### src/rtl/i2c_txn_scheduler.sv
// ---------------------------------------------------------------------------
// i2c_txn_scheduler
//
// Shares one I2C byte controller among NREQ requesters. An owner is picked
// round-robin from IDLE; the owner then hands over byte-level commands
// ({start,stop,read,write}), which are forwarded to the byte controller and
// answered with a one-cycle response carrying the read data, the slave ACK,
// or an arbitration-loss / error flag. If the owner walks away while the bus
// is still claimed (a START went out without a STOP), a STOP is issued on its
// behalf before the bus is offered to anyone else.
//
// Ports
//   wb_clk_i, wb_rst_i           clock, synchronous active-high reset
//   req_i[NREQ]                  bus ownership requests
//   cmd_valid_i / cmd_ready_o    per-requester command handshake
//   cmd_i[NREQ*4]                per-requester {start,stop,read,write}
//   txd_i[NREQ*8], ack_i[NREQ]   per-requester write byte / ACK to send
//   gnt_o[NREQ]                  one-hot owner, zero when idle
//   rsp_valid_o[NREQ]            completion pulse to the owner
//   rxd_o, rxack_o, al_o, err_o  completion payload
//   bc_*_o                       command to the byte controller
//   bc_cmd_ack_i, bc_dout_i,
//   bc_rxack_i, bc_al_i          status from the byte controller
//   busy_o                       scheduler is not idle
// ---------------------------------------------------------------------------
module i2c_txn_scheduler #(
    parameter int NREQ    = 4,
    parameter int TIMEOUT = 4096
) (
    input  logic              wb_clk_i,
    input  logic              wb_rst_i,
    input  logic [NREQ-1:0]   req_i,
    input  logic [NREQ-1:0]   cmd_valid_i,
    input  logic [NREQ*4-1:0] cmd_i,
    input  logic [NREQ*8-1:0] txd_i,
    input  logic [NREQ-1:0]   ack_i,
    output logic [NREQ-1:0]   cmd_ready_o,
    output logic [NREQ-1:0]   gnt_o,
    output logic [NREQ-1:0]   rsp_valid_o,
    output logic [7:0]        rxd_o,
    output logic              rxack_o,
    output logic              al_o,
    output logic              err_o,
    output logic              bc_start_o,
    output logic              bc_stop_o,
    output logic              bc_read_o,
    output logic              bc_write_o,
    output logic              bc_ack_o,
    output logic [7:0]        bc_din_o,
    input  logic              bc_cmd_ack_i,
    input  logic [7:0]        bc_dout_i,
    input  logic              bc_rxack_i,
    input  logic              bc_al_i,
    output logic              busy_o
);

    localparam int IW = (NREQ > 1) ? $clog2(NREQ) : 1;

    localparam logic [1:0] S_IDLE    = 2'd0;
    localparam logic [1:0] S_GRANT   = 2'd1;
    localparam logic [1:0] S_ISSUE   = 2'd2;
    localparam logic [1:0] S_RELEASE = 2'd3;

    localparam logic [12:0] TO_LAST = 13'(TIMEOUT - 1);

    logic [1:0]      state_q, state_d;
    logic [NREQ-1:0] gnt_q, gnt_d;
    logic [IW-1:0]   own_q, own_d;
    logic [IW-1:0]   ptr_q, ptr_d;
    logic            started_q, started_d;
    logic [12:0]     cnt_q, cnt_d;
    logic [3:0]      cmd_q, cmd_d;       // latched {start,stop,read,write}
    logic [3:0]      bc_q, bc_d;         // driven {start,stop,read,write}
    logic            bcack_q, bcack_d;
    logic [7:0]      din_q, din_d;
    logic [NREQ-1:0] rsp_q, rsp_d;
    logic [7:0]      rxd_q, rxd_d;
    logic            rxack_q, rxack_d;
    logic            al_q, al_d;
    logic            err_q, err_d;

    // Owner-side view of the per-requester buses
    logic       own_req, own_vld, own_ack;
    logic [3:0] own_cmd;
    logic [7:0] own_txd;

    always_comb begin
        own_req = 1'b0;
        own_vld = 1'b0;
        own_ack = 1'b0;
        own_cmd = 4'b0;
        own_txd = 8'b0;
        for (int i = 0; i < NREQ; i++) begin
            if (own_q == IW'(i)) begin
                own_req = req_i[i];
                own_vld = cmd_valid_i[i];
                own_ack = ack_i[i];
                own_cmd = cmd_i[i*4 +: 4];
                own_txd = txd_i[i*8 +: 8];
            end
        end
    end

    // Round-robin search starting at ptr_q, wrapping at NREQ
    logic          sel_found;
    logic [IW-1:0] sel_idx;

    always_comb begin
        sel_found = 1'b0;
        sel_idx   = '0;
        for (int k = 0; k < NREQ; k++) begin
            int            j;
            logic [IW-1:0] jj;
            j = int'(ptr_q) + k;
            if (j >= NREQ) j = j - NREQ;
            jj = IW'(j);
            if (!sel_found && req_i[jj]) begin
                sel_found = 1'b1;
                sel_idx   = jj;
            end
        end
    end

    function automatic logic [IW-1:0] next_idx(input logic [IW-1:0] i);
        if (int'(i) >= NREQ - 1) return '0;
        return i + 1'b1;
    endfunction

    // Exactly one of read/write (start/stop optional), or a bare stop
    function automatic logic cmd_legal(input logic [3:0] c);
        return (c[1] ^ c[0]) || (c == 4'b0100);
    endfunction

    logic hs;
    assign hs = (state_q == S_GRANT) && own_vld;

    always_comb begin
        state_d   = state_q;
        gnt_d     = gnt_q;
        own_d     = own_q;
        ptr_d     = ptr_q;
        started_d = started_q;
        cnt_d     = cnt_q;
        cmd_d     = cmd_q;
        bc_d      = bc_q;
        bcack_d   = bcack_q;
        din_d     = din_q;
        rsp_d     = '0;
        rxd_d     = rxd_q;
        rxack_d   = rxack_q;
        al_d      = 1'b0;
        err_d     = 1'b0;

        case (state_q)
            S_IDLE: begin
                gnt_d = '0;
                if (sel_found) begin
                    gnt_d          = '0;
                    gnt_d[sel_idx] = 1'b1;
                    own_d          = sel_idx;
                    state_d        = S_GRANT;
                end
            end

            S_GRANT: begin
                if (hs) begin
                    if (cmd_legal(own_cmd)) begin
                        cmd_d   = own_cmd;
                        bc_d    = own_cmd;
                        bcack_d = own_ack;
                        din_d   = own_txd;
                        cnt_d   = '0;
                        state_d = S_ISSUE;
                    end else begin
                        rsp_d = gnt_q;
                        err_d = 1'b1;
                    end
                end else if (!own_req) begin
                    if (started_q) begin
                        // Bus still claimed: close it with a bare STOP first
                        bc_d    = 4'b0100;
                        bcack_d = 1'b0;
                        cnt_d   = '0;
                        state_d = S_RELEASE;
                    end else begin
                        gnt_d   = '0;
                        ptr_d   = next_idx(own_q);
                        state_d = S_IDLE;
                    end
                end
            end

            S_ISSUE: begin
                cnt_d = cnt_q + 13'd1;
                // Arbitration loss outranks a coincident done pulse
                if (bc_al_i) begin
                    bc_d      = '0;
                    bcack_d   = 1'b0;
                    rsp_d     = gnt_q;
                    al_d      = 1'b1;
                    started_d = 1'b0;
                    gnt_d     = '0;
                    ptr_d     = next_idx(own_q);
                    state_d   = S_IDLE;
                end else if (bc_cmd_ack_i) begin
                    bc_d    = '0;
                    bcack_d = 1'b0;
                    rsp_d   = gnt_q;
                    rxd_d   = bc_dout_i;
                    rxack_d = bc_rxack_i;
                    if (cmd_q[3]) started_d = 1'b1;
                    if (cmd_q[2]) started_d = 1'b0;
                    if (cmd_q[2]) begin
                        gnt_d   = '0;
                        ptr_d   = next_idx(own_q);
                        state_d = S_IDLE;
                    end else begin
                        state_d = S_GRANT;
                    end
                end else if (cnt_q == TO_LAST) begin
                    bc_d      = '0;
                    bcack_d   = 1'b0;
                    rsp_d     = gnt_q;
                    err_d     = 1'b1;
                    started_d = 1'b0;
                    gnt_d     = '0;
                    ptr_d     = next_idx(own_q);
                    state_d   = S_IDLE;
                end
            end

            S_RELEASE: begin
                cnt_d = cnt_q + 13'd1;
                // Silent cleanup: no response goes back to anyone
                if (bc_cmd_ack_i || (cnt_q == TO_LAST)) begin
                    bc_d      = '0;
                    bcack_d   = 1'b0;
                    started_d = 1'b0;
                    gnt_d     = '0;
                    ptr_d     = next_idx(own_q);
                    state_d   = S_IDLE;
                end
            end

            default: begin
                state_d = S_IDLE;
                gnt_d   = '0;
                bc_d    = '0;
            end
        endcase
    end

    always_ff @(posedge wb_clk_i) begin
        if (wb_rst_i) begin
            state_q   <= S_IDLE;
            gnt_q     <= '0;
            own_q     <= '0;
            ptr_q     <= '0;
            started_q <= 1'b0;
            cnt_q     <= '0;
            cmd_q     <= '0;
            bc_q      <= '0;
            bcack_q   <= 1'b0;
            din_q     <= '0;
            rsp_q     <= '0;
            rxd_q     <= '0;
            rxack_q   <= 1'b0;
            al_q      <= 1'b0;
            err_q     <= 1'b0;
        end else begin
            state_q   <= state_d;
            gnt_q     <= gnt_d;
            own_q     <= own_d;
            ptr_q     <= ptr_d;
            started_q <= started_d;
            cnt_q     <= cnt_d;
            cmd_q     <= cmd_d;
            bc_q      <= bc_d;
            bcack_q   <= bcack_d;
            din_q     <= din_d;
            rsp_q     <= rsp_d;
            rxd_q     <= rxd_d;
            rxack_q   <= rxack_d;
            al_q      <= al_d;
            err_q     <= err_d;
        end
    end

    assign cmd_ready_o = (state_q == S_GRANT) ? gnt_q : '0;
    assign gnt_o       = gnt_q;
    assign rsp_valid_o = rsp_q;
    assign rxd_o       = rxd_q;
    assign rxack_o     = rxack_q;
    assign al_o        = al_q;
    assign err_o       = err_q;
    assign bc_start_o  = bc_q[3];
    assign bc_stop_o   = bc_q[2];
    assign bc_read_o   = bc_q[1];
    assign bc_write_o  = bc_q[0];
    assign bc_ack_o    = bcack_q;
    assign bc_din_o    = din_q;
    assign busy_o      = (state_q != S_IDLE);

endmodule

### config.mk
export PLATFORM = asap7
export DESIGN_NAME = i2c_txn_scheduler
export DESIGN_NICKNAME = d
export VERILOG_FILES = /design/src/rtl/i2c_txn_scheduler.sv
export SDC_FILE = /design/constraint.sdc
export NUM_CORES = 1
export LEC_CHECK = 0
export BUFFER_PORTS_ARGS = -buffer_cell BUFx2_ASAP7_75t_R
export CORE_UTILIZATION = 30
export CORNER = TC
export DETAILED_ROUTE_END_ITERATION = 16
export PLACE_DENSITY = 0.58
export SETUP_SLACK_MARGIN = 5.0
export SYNTH_ARGS = -nofsm -noshare
export SYNTH_HDL_FRONTEND = slang
export SYNTH_SLANG_ARGS = --single-unit
### constraint.sdc
# times in ps, capacitances in fF
create_clock -name wb_clk_i -period 750 [get_ports wb_clk_i]
set_input_delay 37.5 -clock wb_clk_i [delete_from_list [all_inputs] [get_ports wb_clk_i]]
set_output_delay 37.5 -clock wb_clk_i [all_outputs]
set_load 5 [all_outputs]
==> results.sh, run 1 <==
export IMPL_status="finished, final reports clean"
export IMPL_cts_num_sinks=54
export IMPL_p_clk_frac=0.123
export IMPL_period_needed_ps=510
export IMPL_cp_required_ps=809
export IMPL_synth_top_area_cell="DFFHQNx1"
export IMPL_clk_pin_slew_ps=31
export IMPL_synth_most_common_cell="INVx1"
export IMPL_ir_drop_mv=1.41
export IMPL_gp_congestion=0.520
export IMPL_wl_m2_um=454
export IMPL_diodes=0
export IMPL_firstDrtPassIters=3
export IMPL_arrival_ps=569
export IMPL_p_leak_nw=52.3
export IMPL_drtAntennaViolNets=0
export IMPL_powerDensity_nw_per_um2=6100
export IMPL_worst_slew_pin_slew_ps=209
export IMPL_hold_viol=0
export IMPL_synth_nets=502
export IMPL_cts_resized=0
export IMPL_max_cap_violations=0
export IMPL_reg2reg_to="bc_din_o[7]"
export IMPL_htree_num_levels=2
export IMPL_drc_errors=0
export IMPL_crit_end="bc_din_o[7]"
export IMPL_cts_root_buf="BUFx4"
export IMPL_fin_skew_ps=4.64
export IMPL_crit_path_start="own_q[1]"
export IMPL_synth_distinct_cells=33
export IMPL_cts_tree="built"
export IMPL_m3_length_um=471
export IMPL_gr_total_overflow=0
export IMPL_synthTopCellsByArea="DFFHQNx1 (31%), OA211x2 (8.3%), AO21x1 (6.4%)"
export IMPL_grt_pass1_wl_um=1750
export IMPL_grt_use_total=0.0582
export IMPL_rrSetupSlack_ps=240
export IMPL_die_x_um=15.0
export IMPL_crit_path_start_kind="register"
export IMPL_fin_ws_ps=240
export IMPL_vias=3892
export IMPL_crit_fanout=28
export IMPL_ys_seq_elements=54
export IMPL_dr_first_iter_drc_count=65
export IMPL_num_rows=47
export IMPL_synth_simple_area_share=0.234
export IMPL_worstSetupPathType="reg2reg"
export IMPL_synth_adder_area_share=0
export IMPL_hold_path_class="in2reg"
export IMPL_dp_slack_ps=237
export IMPL_r2r_cells=7
export IMPL_synth_avg_cell_area_um2=0.118
export IMPL_cts_buffers=5
export IMPL_nets=599
export IMPL_m4WireLength_um=90
export IMPL_postCtsSetupBuffers=0
export IMPL_die_h_um=15.0
export IMPL_post_synth_top_area_fraction=0.312
export IMPL_tns_ps=0
export IMPL_fillers=813
export IMPL_regToRegStartpoint="own_q[1]"
export IMPL_yosysWarnings=1
export IMPL_synth_ff_type="DFFHQNx1"
export IMPL_regArea_um2=15.7
export IMPL_pwr_share_seq=0.344
export IMPL_yosys_top_cells_count="INVx1 (72), DFFHQNx1 (54), AO21x1 (37), OA211x2 (36)"
export IMPL_coreArea_um2=164
export IMPL_portBuffers=109
export IMPL_viasPerCell=6.27
export IMPL_synth_seq_area_share=0.312
export IMPL_synthCells=429
export IMPL_dp_hpwl_um=855
export IMPL_multiInputGateArea_um2=29.5
export IMPL_power_frac_comb=0.533
export IMPL_start_util=0.309
export IMPL_avgRoutedWirePerCell_um=1.73
export IMPL_switching_share=0.416
export IMPL_insertion_delay_ps=61
export IMPL_synth_comb_area_leader="compound AO/OA/AOI/OAI gates"
export IMPL_relSlewSlack=0.347
export IMPL_ys_async_sr_fraction=0
export IMPL_grt_setup_unrepaired="no"
export IMPL_top_level_ports=110
export IMPL_p_int_mw=0.216
export IMPL_grt_pass1_vias=3706
export IMPL_slew_violations=0
export IMPL_min_path_cells=2
export IMPL_max_clock_freq_ghz=1.96
export IMPL_fin_crit_sh=0.680
export IMPL_netlist_area_um2=50.5
export IMPL_final_setup_viol_count=0
export IMPL_drive_gt1_frac=0.455
export IMPL_grt_max_degree=44
export IMPL_synth_compound_area_frac=0.337
export IMPL_routed_wirelength_um=1070
export IMPL_clock_path_buffers=2
export IMPL_syn2layout_area_growth_pct=19.9
export IMPL_end_kind="register"
export IMPL_synth_xor_area_frac=0.0127
export IMPL_switchingPower_mw=0.154
export IMPL_dieArea_um2=224
-- sequential cells by signal (all words and copies together) (netlist names) --
| name | flops |
|---|---|
| rxd_o | 8 |
| al_o | 1 |
| rsp_valid_o | 4 |
| bc_din_o | 8 |
| own_q | 2 |
| gnt_o | 4 |
| bc_ack_o | 1 |
| started_q | 1 |
| bc_q | 4 |
| err_o | 1 |
| ptr_q | 2 |
| cnt_q | 13 |
| cmd_q | 2 |
| state_q | 2 |
| rxack_o | 1 |
-- metal layers --
metal,vias to the layer above,share of wire,track usage
M3,198,0.44,0.107
M7,-,0,0
M4,58,0.084,0.0255
M2,1991,0.42,0.129
M6,0,0,0
M1,1645,-,-
M5,0,0.053,0.0245
-- cells in the final DEF (no fill, tap or decap), drive strengths merged --
cell type  instances
OR3                9
AO31               1
OAI21              6
OR2               14
XNOR2              3
AO221              3
OA21              15
AOI22              2
AND2              33
INV               75
AND4               6
DFFHQN            54
OA221              1
AO21              37
OR4                7
AOI211             6
OAI22              8
BUF              123
AOI221             1
AND3              10
NOR2              17
AOI21             12
NAND2             34
XOR2               1
OR5                2
AO22               1
AO211              9
OA211             36
AO32               1
-- power by group through the flow --
stage | combinational [mW] | sequential [mW] | clock, mW
finish | 0.197 | 0.127 | 0.0456
floorplan | 0.181 | 0.123 | 0
global route | 0.208 | 0.128 | 0.0488
global placement | 0.197 | 0.131 | 0
CTS | 0.198 | 0.127 | 0.0464
detailed placement | 0.198 | 0.131 | 0
-- worst min path at each step --
stage,startpoint,slack (ps),endpoint
global route,bc_dout_i[1],0.08,rxd_o[1]
CTS,bc_dout_i[4],3,rxd_o[4]
detailed placement,gnt_o[1],62,rsp_valid_o[1]
global placement,gnt_o[1],62,rsp_valid_o[1]
floorplan,bc_al_i,41,al_o
finish,bc_dout_i[7],4,rxd_o[7]
-- critical path, stage by stage, from the launching register on --
cell and delay [ps]:
DFFHQNx1 134, INVx1 90, OA211x2 77, OA221x2 38, OA21x2 32, NAND2x1 43
INVx1 46, OA211x2 44
-- cell families (layout without fill, tap and decap cells) --
kind of cell    Yosys count  after routing
buf+inv                 100            198
simple gates            132            132
compound gates          139            139
flops                    54             54
xor+xnor                  4              4
-- timing repair --
item | in CTS | in global routing
hold buffers | 1 | 5
endpoints found under the setup margin | 0 | 0
endpoints found under the hold margin | 1 | 5
-- metrics by stage --
step	hold WS (ps)	power, mW	instances	instance area [µm²]	utilization
6_report	4.32	0.370	621	60.6	0.370
5_1_grt	0.0818	0.385	621	60.6	0.370
4_1_cts	2.61	0.372	616	60.2	0.368
3_5_place_dp	61.6	0.329	607	59.3	0.362
3_3_place_gp	62.5	0.328	607	59.3	0.362
2_1_floorplan	41.1	0.304	429	50.5	-
-- layout make-up --
type                       instances  area share
sequential                        54       0.260
multi-input combinational        275       0.487
clock inverter                     2     0.00337
clock buffer                       6      0.0103
inverter                          73      0.0529
timing repair buffer             117       0.141
tap                               94      0.0452
Power figures use the tool's default switching activity.
==> run 2, diff against run 1 <==
--- a/config.mk
+++ b/config.mk
@@ -5,6 +5,7 @@
 export SDC_FILE = /design/constraint.sdc
 export NUM_CORES = 1
 export LEC_CHECK = 0
+export ABC_AREA = 1
 export BUFFER_PORTS_ARGS = -buffer_cell BUFx2_ASAP7_75t_R
 export CORE_UTILIZATION = 30
 export CORNER = TC
==> constraint.sdc (replaced) <==
# times in ps, capacitances in fF
create_clock -name wb_clk_i -period 500 [get_ports wb_clk_i]
set_input_delay 25 -clock wb_clk_i [delete_from_list [all_inputs] [get_ports wb_clk_i]]
set_output_delay 25 -clock wb_clk_i [all_outputs]
set_load 5 [all_outputs]
==> results.sh, run 2 <==
export IMPL_nets=674
export IMPL_worst_slew_pin_slew_ps=146
export IMPL_die_h_um=15.5
export IMPL_multiInputGateArea_um2=33.5
export IMPL_fillers=898
export IMPL_drc_errors=0
export IMPL_cp_required_ps=546
export IMPL_cts_root_buf="BUFx4"
export IMPL_hold_viol=0
export IMPL_cts_num_sinks=54
export IMPL_synth_top_area_cell="DFFHQNx1"
export IMPL_routed_wirelength_um=1290
export IMPL_syn2layout_area_growth_pct=23.4
export IMPL_top_level_ports=110
export IMPL_final_setup_viol_count=0
export IMPL_status="finished, final reports clean"
export IMPL_netlist_area_um2=54.6
export IMPL_cts_buffers=5
export IMPL_ys_seq_elements=54
export IMPL_worstSetupPathType="reg2reg"
export IMPL_portBuffers=109
export IMPL_end_kind="register"
export IMPL_insertion_delay_ps=61
export IMPL_gr_total_overflow=0
export IMPL_final_common_cell="BUFx2"
export IMPL_clock_path_buffers=2
export IMPL_ys_async_sr_fraction=0
export IMPL_coreArea_um2=178
export IMPL_fin_area_um2=67.4
export IMPL_die_x_um=15.5
export IMPL_grt_max_degree=25
export IMPL_synth_distinct_cells=31
export IMPL_period_needed_ps=459
export IMPL_regArea_um2=15.7
export IMPL_dieArea_um2=240
export IMPL_gp_congestion=0.527
export IMPL_viasPerCell=6.25
export IMPL_m4WireLength_um=100
export IMPL_m3_length_um=648
export IMPL_grt_pass1_wl_um=2080
export IMPL_synth_avg_cell_area_um2=0.115
export IMPL_tns_ps=0
export IMPL_dr_first_iter_drc_count=77
export IMPL_max_clock_freq_ghz=2.18
export IMPL_vias=4368
export IMPL_diodes=0
export IMPL_dp_hpwl_um=1050
export IMPL_drive_gt1_frac=0.361
export IMPL_avgRoutedWirePerCell_um=1.84
export IMPL_crit_path_start_kind="register"
export IMPL_arrival_ps=505
export IMPL_powerDensity_nw_per_um2=9980
export IMPL_num_rows=49
export IMPL_synth_nets=548
export IMPL_relSlewSlack=0.543
export IMPL_grt_use_total=0.0671
export IMPL_yosysWarnings=1
export IMPL_synth_most_common_cell="INVx1"
export IMPL_drtAntennaViolNets=0
export IMPL_worst_hold_slack_ps=5.52
export IMPL_largest_reg_flops=13
export IMPL_final_cell_mix="BUFx2 (129), INVx1 (81), NAND2x1 (57)"
export IMPL_synthTopCellsByArea="DFFHQNx1 (29%), NAND2x1 (9.1%), NOR2x1 (7.7%)"
export IMPL_cts_tree="built"
export IMPL_power_total_mw=0.673
export IMPL_crit_fanout=14
export IMPL_wl_m2_um=489
export IMPL_start_util=0.307
export IMPL_synth_seq_area_share=0.288
export IMPL_htree_num_levels=2
export IMPL_hold_path_class="in2reg"
export IMPL_firstDrtPassIters=3
export IMPL_postPlaceCellArea_um2=64.3
export IMPL_grt_pass1_vias=4397
export IMPL_fin_crit_sh=0.919
export IMPL_regMostFlops="cnt_q"
export IMPL_synth_ff_type="DFFHQNx1"
export IMPL_p_leak_nw=58.8
export IMPL_synthCells=475
export IMPL_fin_skew_ps=3.56
export IMPL_post_synth_top_area_fraction=0.288
export IMPL_slew_violations=0
export IMPL_max_cap_violations=0
export IMPL_clk_pin_slew_ps=31
export IMPL_yosys_top_cells_count="INVx1 (81), NAND2x1 (57), DFFHQNx1 (54), NOR2x1 (48), OA21x2 (41)"
export IMPL_grt_setup_unrepaired="no"
export IMPL_ir_drop_mv=2.24
-- run 2: power by group --
part	internal, mW	switching (mW)
logic	0.143	0.241
registers	0.165	0.0231
clock network	0.0580	0.0429
-- run 2: critical path, stage by stage (launching register included) --
cell and delay, ps:
DFFHQNx1 100, INVx1 63, NOR2x1 52, OAI21x1 60, NAND2x2 34, OAI21x1 37, NAND2x2 56, OAI21x1 21
AOI21x1 14
-- run 2: final timing paths --
path / start / to / slack (ps) / depth (start not counted)
max: state_q[1] / bc_ack_o / 41 / 8
min: txd_i[30] / bc_din_o[6] / 6 / 3
max reg2reg: state_q[1] / bc_ack_o / 41 / 8
min reg2reg: gnt_o[0] / rsp_valid_o[0] / 54 / 1
-- run 2: cell families (layout without fill, tap and decap cells) --
| kind of cell | after synthesis | in the layout | share of synthesized area |
|---|---|---|---|
| buffers and inverters | 103 | 229 | 0.0993 |
| flip-flops | 54 | 54 | 0.288 |
| AND/OR/NAND/NOR | 166 | 166 | 0.302 |
| AO/OA/AOI/OAI | 150 | 150 | 0.305 |
| XOR/XNOR | 2 | 2 | 0.00587 |
-- run 2: cell type report --
cell class / count / share of cell area
tap: 98 / 0.0424
multi-input combinational: 318 / 0.497
inverter: 86 / 0.0573
clock buffer: 7 / 0.0206
sequential: 54 / 0.234
timing repair buffer: 136 / 0.150
-- run 2: stage by stage --
step	setup slack [ps]	util	instances
5_1_grt	16.4	0.379	699
4_1_cts	24.0	0.378	697
3_3_place_gp	40.7	0.362	670
2_1_floorplan	133	-	475
6_report	40.5	0.379	699
3_5_place_dp	29.5	0.362	670
-- run 2: repair_timing --
item | 4_1_cts | 5_1_grt
hold buffers | 20 | 0
endpoints found under the setup margin | 0 | 11
endpoints found under the hold margin | 10 | 0
resized for setup | 0 | 0
setup buffers | 0 | 2
-- run 2: layer usage --
metal  GRT usage  part of all wire  up-vias
M5        0.0172             0.037        0
M2         0.140              0.38     2296
M4        0.0273             0.078       67
M7             0                 0        -
M3         0.140              0.50      209
M1             -                 -     1796
M6             0                 0        0
==> run 3, diff against run 2 <==
--- a/config.mk
+++ b/config.mk
@@ -9,6 +9,7 @@
 export BUFFER_PORTS_ARGS = -buffer_cell BUFx2_ASAP7_75t_R
 export CORE_UTILIZATION = 30
 export CORNER = TC
+export CTS_BUF_LIST = BUFx8_ASAP7_75t_R
 export DETAILED_ROUTE_END_ITERATION = 16
 export PLACE_DENSITY = 0.58
 export SETUP_SLACK_MARGIN = 5.0
==> constraint.sdc (replaced) <==
# times in ps, capacitances in fF
create_clock -name wb_clk_i -period 500 [get_ports wb_clk_i]
set_input_delay 25 -clock wb_clk_i [delete_from_list [all_inputs] [get_ports wb_clk_i]]
set_output_delay 25 -clock wb_clk_i [all_outputs]
set_load 1 [all_outputs]
==> results.sh, run 3 (synthesis results as in run 2) <==
export IMPL_status="finished, final reports clean"
export IMPL_regMostFlops="cnt_q"
export IMPL_cts_buffers=5
export IMPL_grt_pass1_wl_um=2070
export IMPL_arrival_ps=494
export IMPL_dp_slack_ps=29.5
export IMPL_grt_use_total=0.0665
export IMPL_cts_resized=0
export IMPL_cpMaxStageDelayCell="DFFHQNx1"
export IMPL_vias=4290
export IMPL_crit_fanout=14
export IMPL_worst_slew_pin_slew_ps=144
export IMPL_pwr_share_seq=0.300
export IMPL_nets=664
export IMPL_routed_wirelength_um=1270
export IMPL_drtAntennaViolNets=0
export IMPL_drive_gt1_frac=0.350
export IMPL_die_x_um=15.5
export IMPL_grt_setup_unrepaired="no"
export IMPL_diodes=0
export IMPL_cts_root_buf="BUFx8"
export IMPL_top_level_ports=110
export IMPL_viasPerCell=6.23
export IMPL_portBuffers=109
export IMPL_slew_violations=0
export IMPL_cts_tree="built"
export IMPL_gr_total_overflow=0
export IMPL_worstSetupPathType="reg2reg"
export IMPL_ir_drop_mv=2.16
export IMPL_hold_path_class="in2reg"
export IMPL_dieArea_um2=240
export IMPL_max_clock_freq_ghz=2.18
export IMPL_switching_share=0.454
export IMPL_drc_errors=0
export IMPL_grt_pass1_vias=4349
export IMPL_p_leak_nw=57.5
export IMPL_max_cap_violations=0
export IMPL_worstPathCellList="INVx1, NOR2x1, OAI21x1, NAND2x2, OAI21x1, NAND2x2, OAI21x1, AOI21x1"
export IMPL_syn2layout_area_growth_pct=21.4
export IMPL_worst_hold_slack_ps=10.9
export IMPL_hold_viol=0
export IMPL_p_clk_frac=0.128
export IMPL_fin_skew_ps=3.47
export IMPL_coreArea_um2=178
export IMPL_cts_num_sinks=54
export IMPL_dp_hpwl_um=1050
export IMPL_wl_m2_um=490
export IMPL_gp_congestion=0.527
export IMPL_period_needed_ps=459
export IMPL_end_kind="register"
export IMPL_grt_max_degree=25
export IMPL_htree_num_levels=2
export IMPL_cp_required_ps=535
export IMPL_dr_first_iter_drc_count=74
export IMPL_largest_reg_flops=13
export IMPL_fin_ws_ps=40.8
export IMPL_firstDrtPassIters=3
export IMPL_powerDensity_nw_per_um2=9480
export IMPL_clock_path_buffers=2
export IMPL_final_setup_viol_count=0
export IMPL_relSlewSlack=0.549
export IMPL_switchingPower_mw=0.286
export IMPL_p_int_mw=0.343
export IMPL_clk_pin_slew_ps=21
export IMPL_crit_path_start_kind="register"
export IMPL_m3_length_um=641
export IMPL_avgRoutedWirePerCell_um=1.85
export IMPL_num_rows=49
export IMPL_power_frac_comb=0.572
export IMPL_die_h_um=15.5
export IMPL_tns_ps=0
export IMPL_fin_crit_sh=0.918
export IMPL_final_cell_mix="BUFx2 (119), INVx1 (81), NAND2x1 (57)"
export IMPL_critPathMaxStageDelay_ps=97
export IMPL_m4WireLength_um=98
export IMPL_final_common_cell="BUFx2"
export IMPL_start_util=0.307
export IMPL_timing_critical_path_mode_cell="OAI21x1"
export IMPL_insertion_delay_ps=51
## run 3: area by class of cell
type	instances	area (µm²)
Fill cell	899	112
Sequential cell	54	15.7
Multi-Input combinational cell	318	33.5
Clock buffer	5	0.875
Tap cell	98	2.86
Clock inverter	2	0.175
Timing Repair Buffer	126	9.35
Inverter	86	3.86
## run 3: per-layer routing
metal,part of all wire,track usage
M7,0,0
M6,0,0
M5,0.035,0.0169
M4,0.077,0.0271
M3,0.50,0.138
M2,0.38,0.140
## run 3: worst paths after layout
check | startpoint | to | slack [ps] | cells past startpoint
worst max register to register | state_q[1] | bc_ack_o | 41 | 8
worst max-delay path | state_q[1] | bc_ack_o | 41 | 8
worst min register to register | gnt_o[0] | rsp_valid_o[0] | 55 | 1
worst min-delay path | bc_al_i | al_o | 11 | 3
## run 3: critical path: cells and delay by family, from the launching register on
family	cells	cell delay (ps)
AO/OA/AOI/OAI	4	132
buffers and inverters	1	63
flip-flops	1	97
AND/OR/NAND/NOR	3	141
## run 3: power groups by stage
| stage | Sequential, mW | Combinational, mW | Clock (mW) |
|---|---|---|---|
| after floorplan | 0.186 | 0.310 | 0 |
| after global placement | 0.194 | 0.353 | 0 |
| after detailed placement | 0.194 | 0.356 | 0 |
| after CTS | 0.189 | 0.358 | 0.0822 |
| after global routing | 0.190 | 0.380 | 0.0864 |
| final | 0.189 | 0.360 | 0.0806 |
## run 3: metrics by stage
stage	cell area (µm²)	instances	total power, mW	util
global route	66.3	689	0.657	0.373
global placement	64.3	670	0.547	0.362
finish	66.3	689	0.629	0.373
CTS	66.1	687	0.629	0.372
floorplan	54.6	475	0.496	-
detailed placement	64.3	670	0.550	0.362
## run 3: what timing repair did
action	4_1_cts	5_1_grt
hold buffers	10	0
endpoints found under the hold margin	10	0
setup buffers	0	2
setup endpoints to repair	0	9
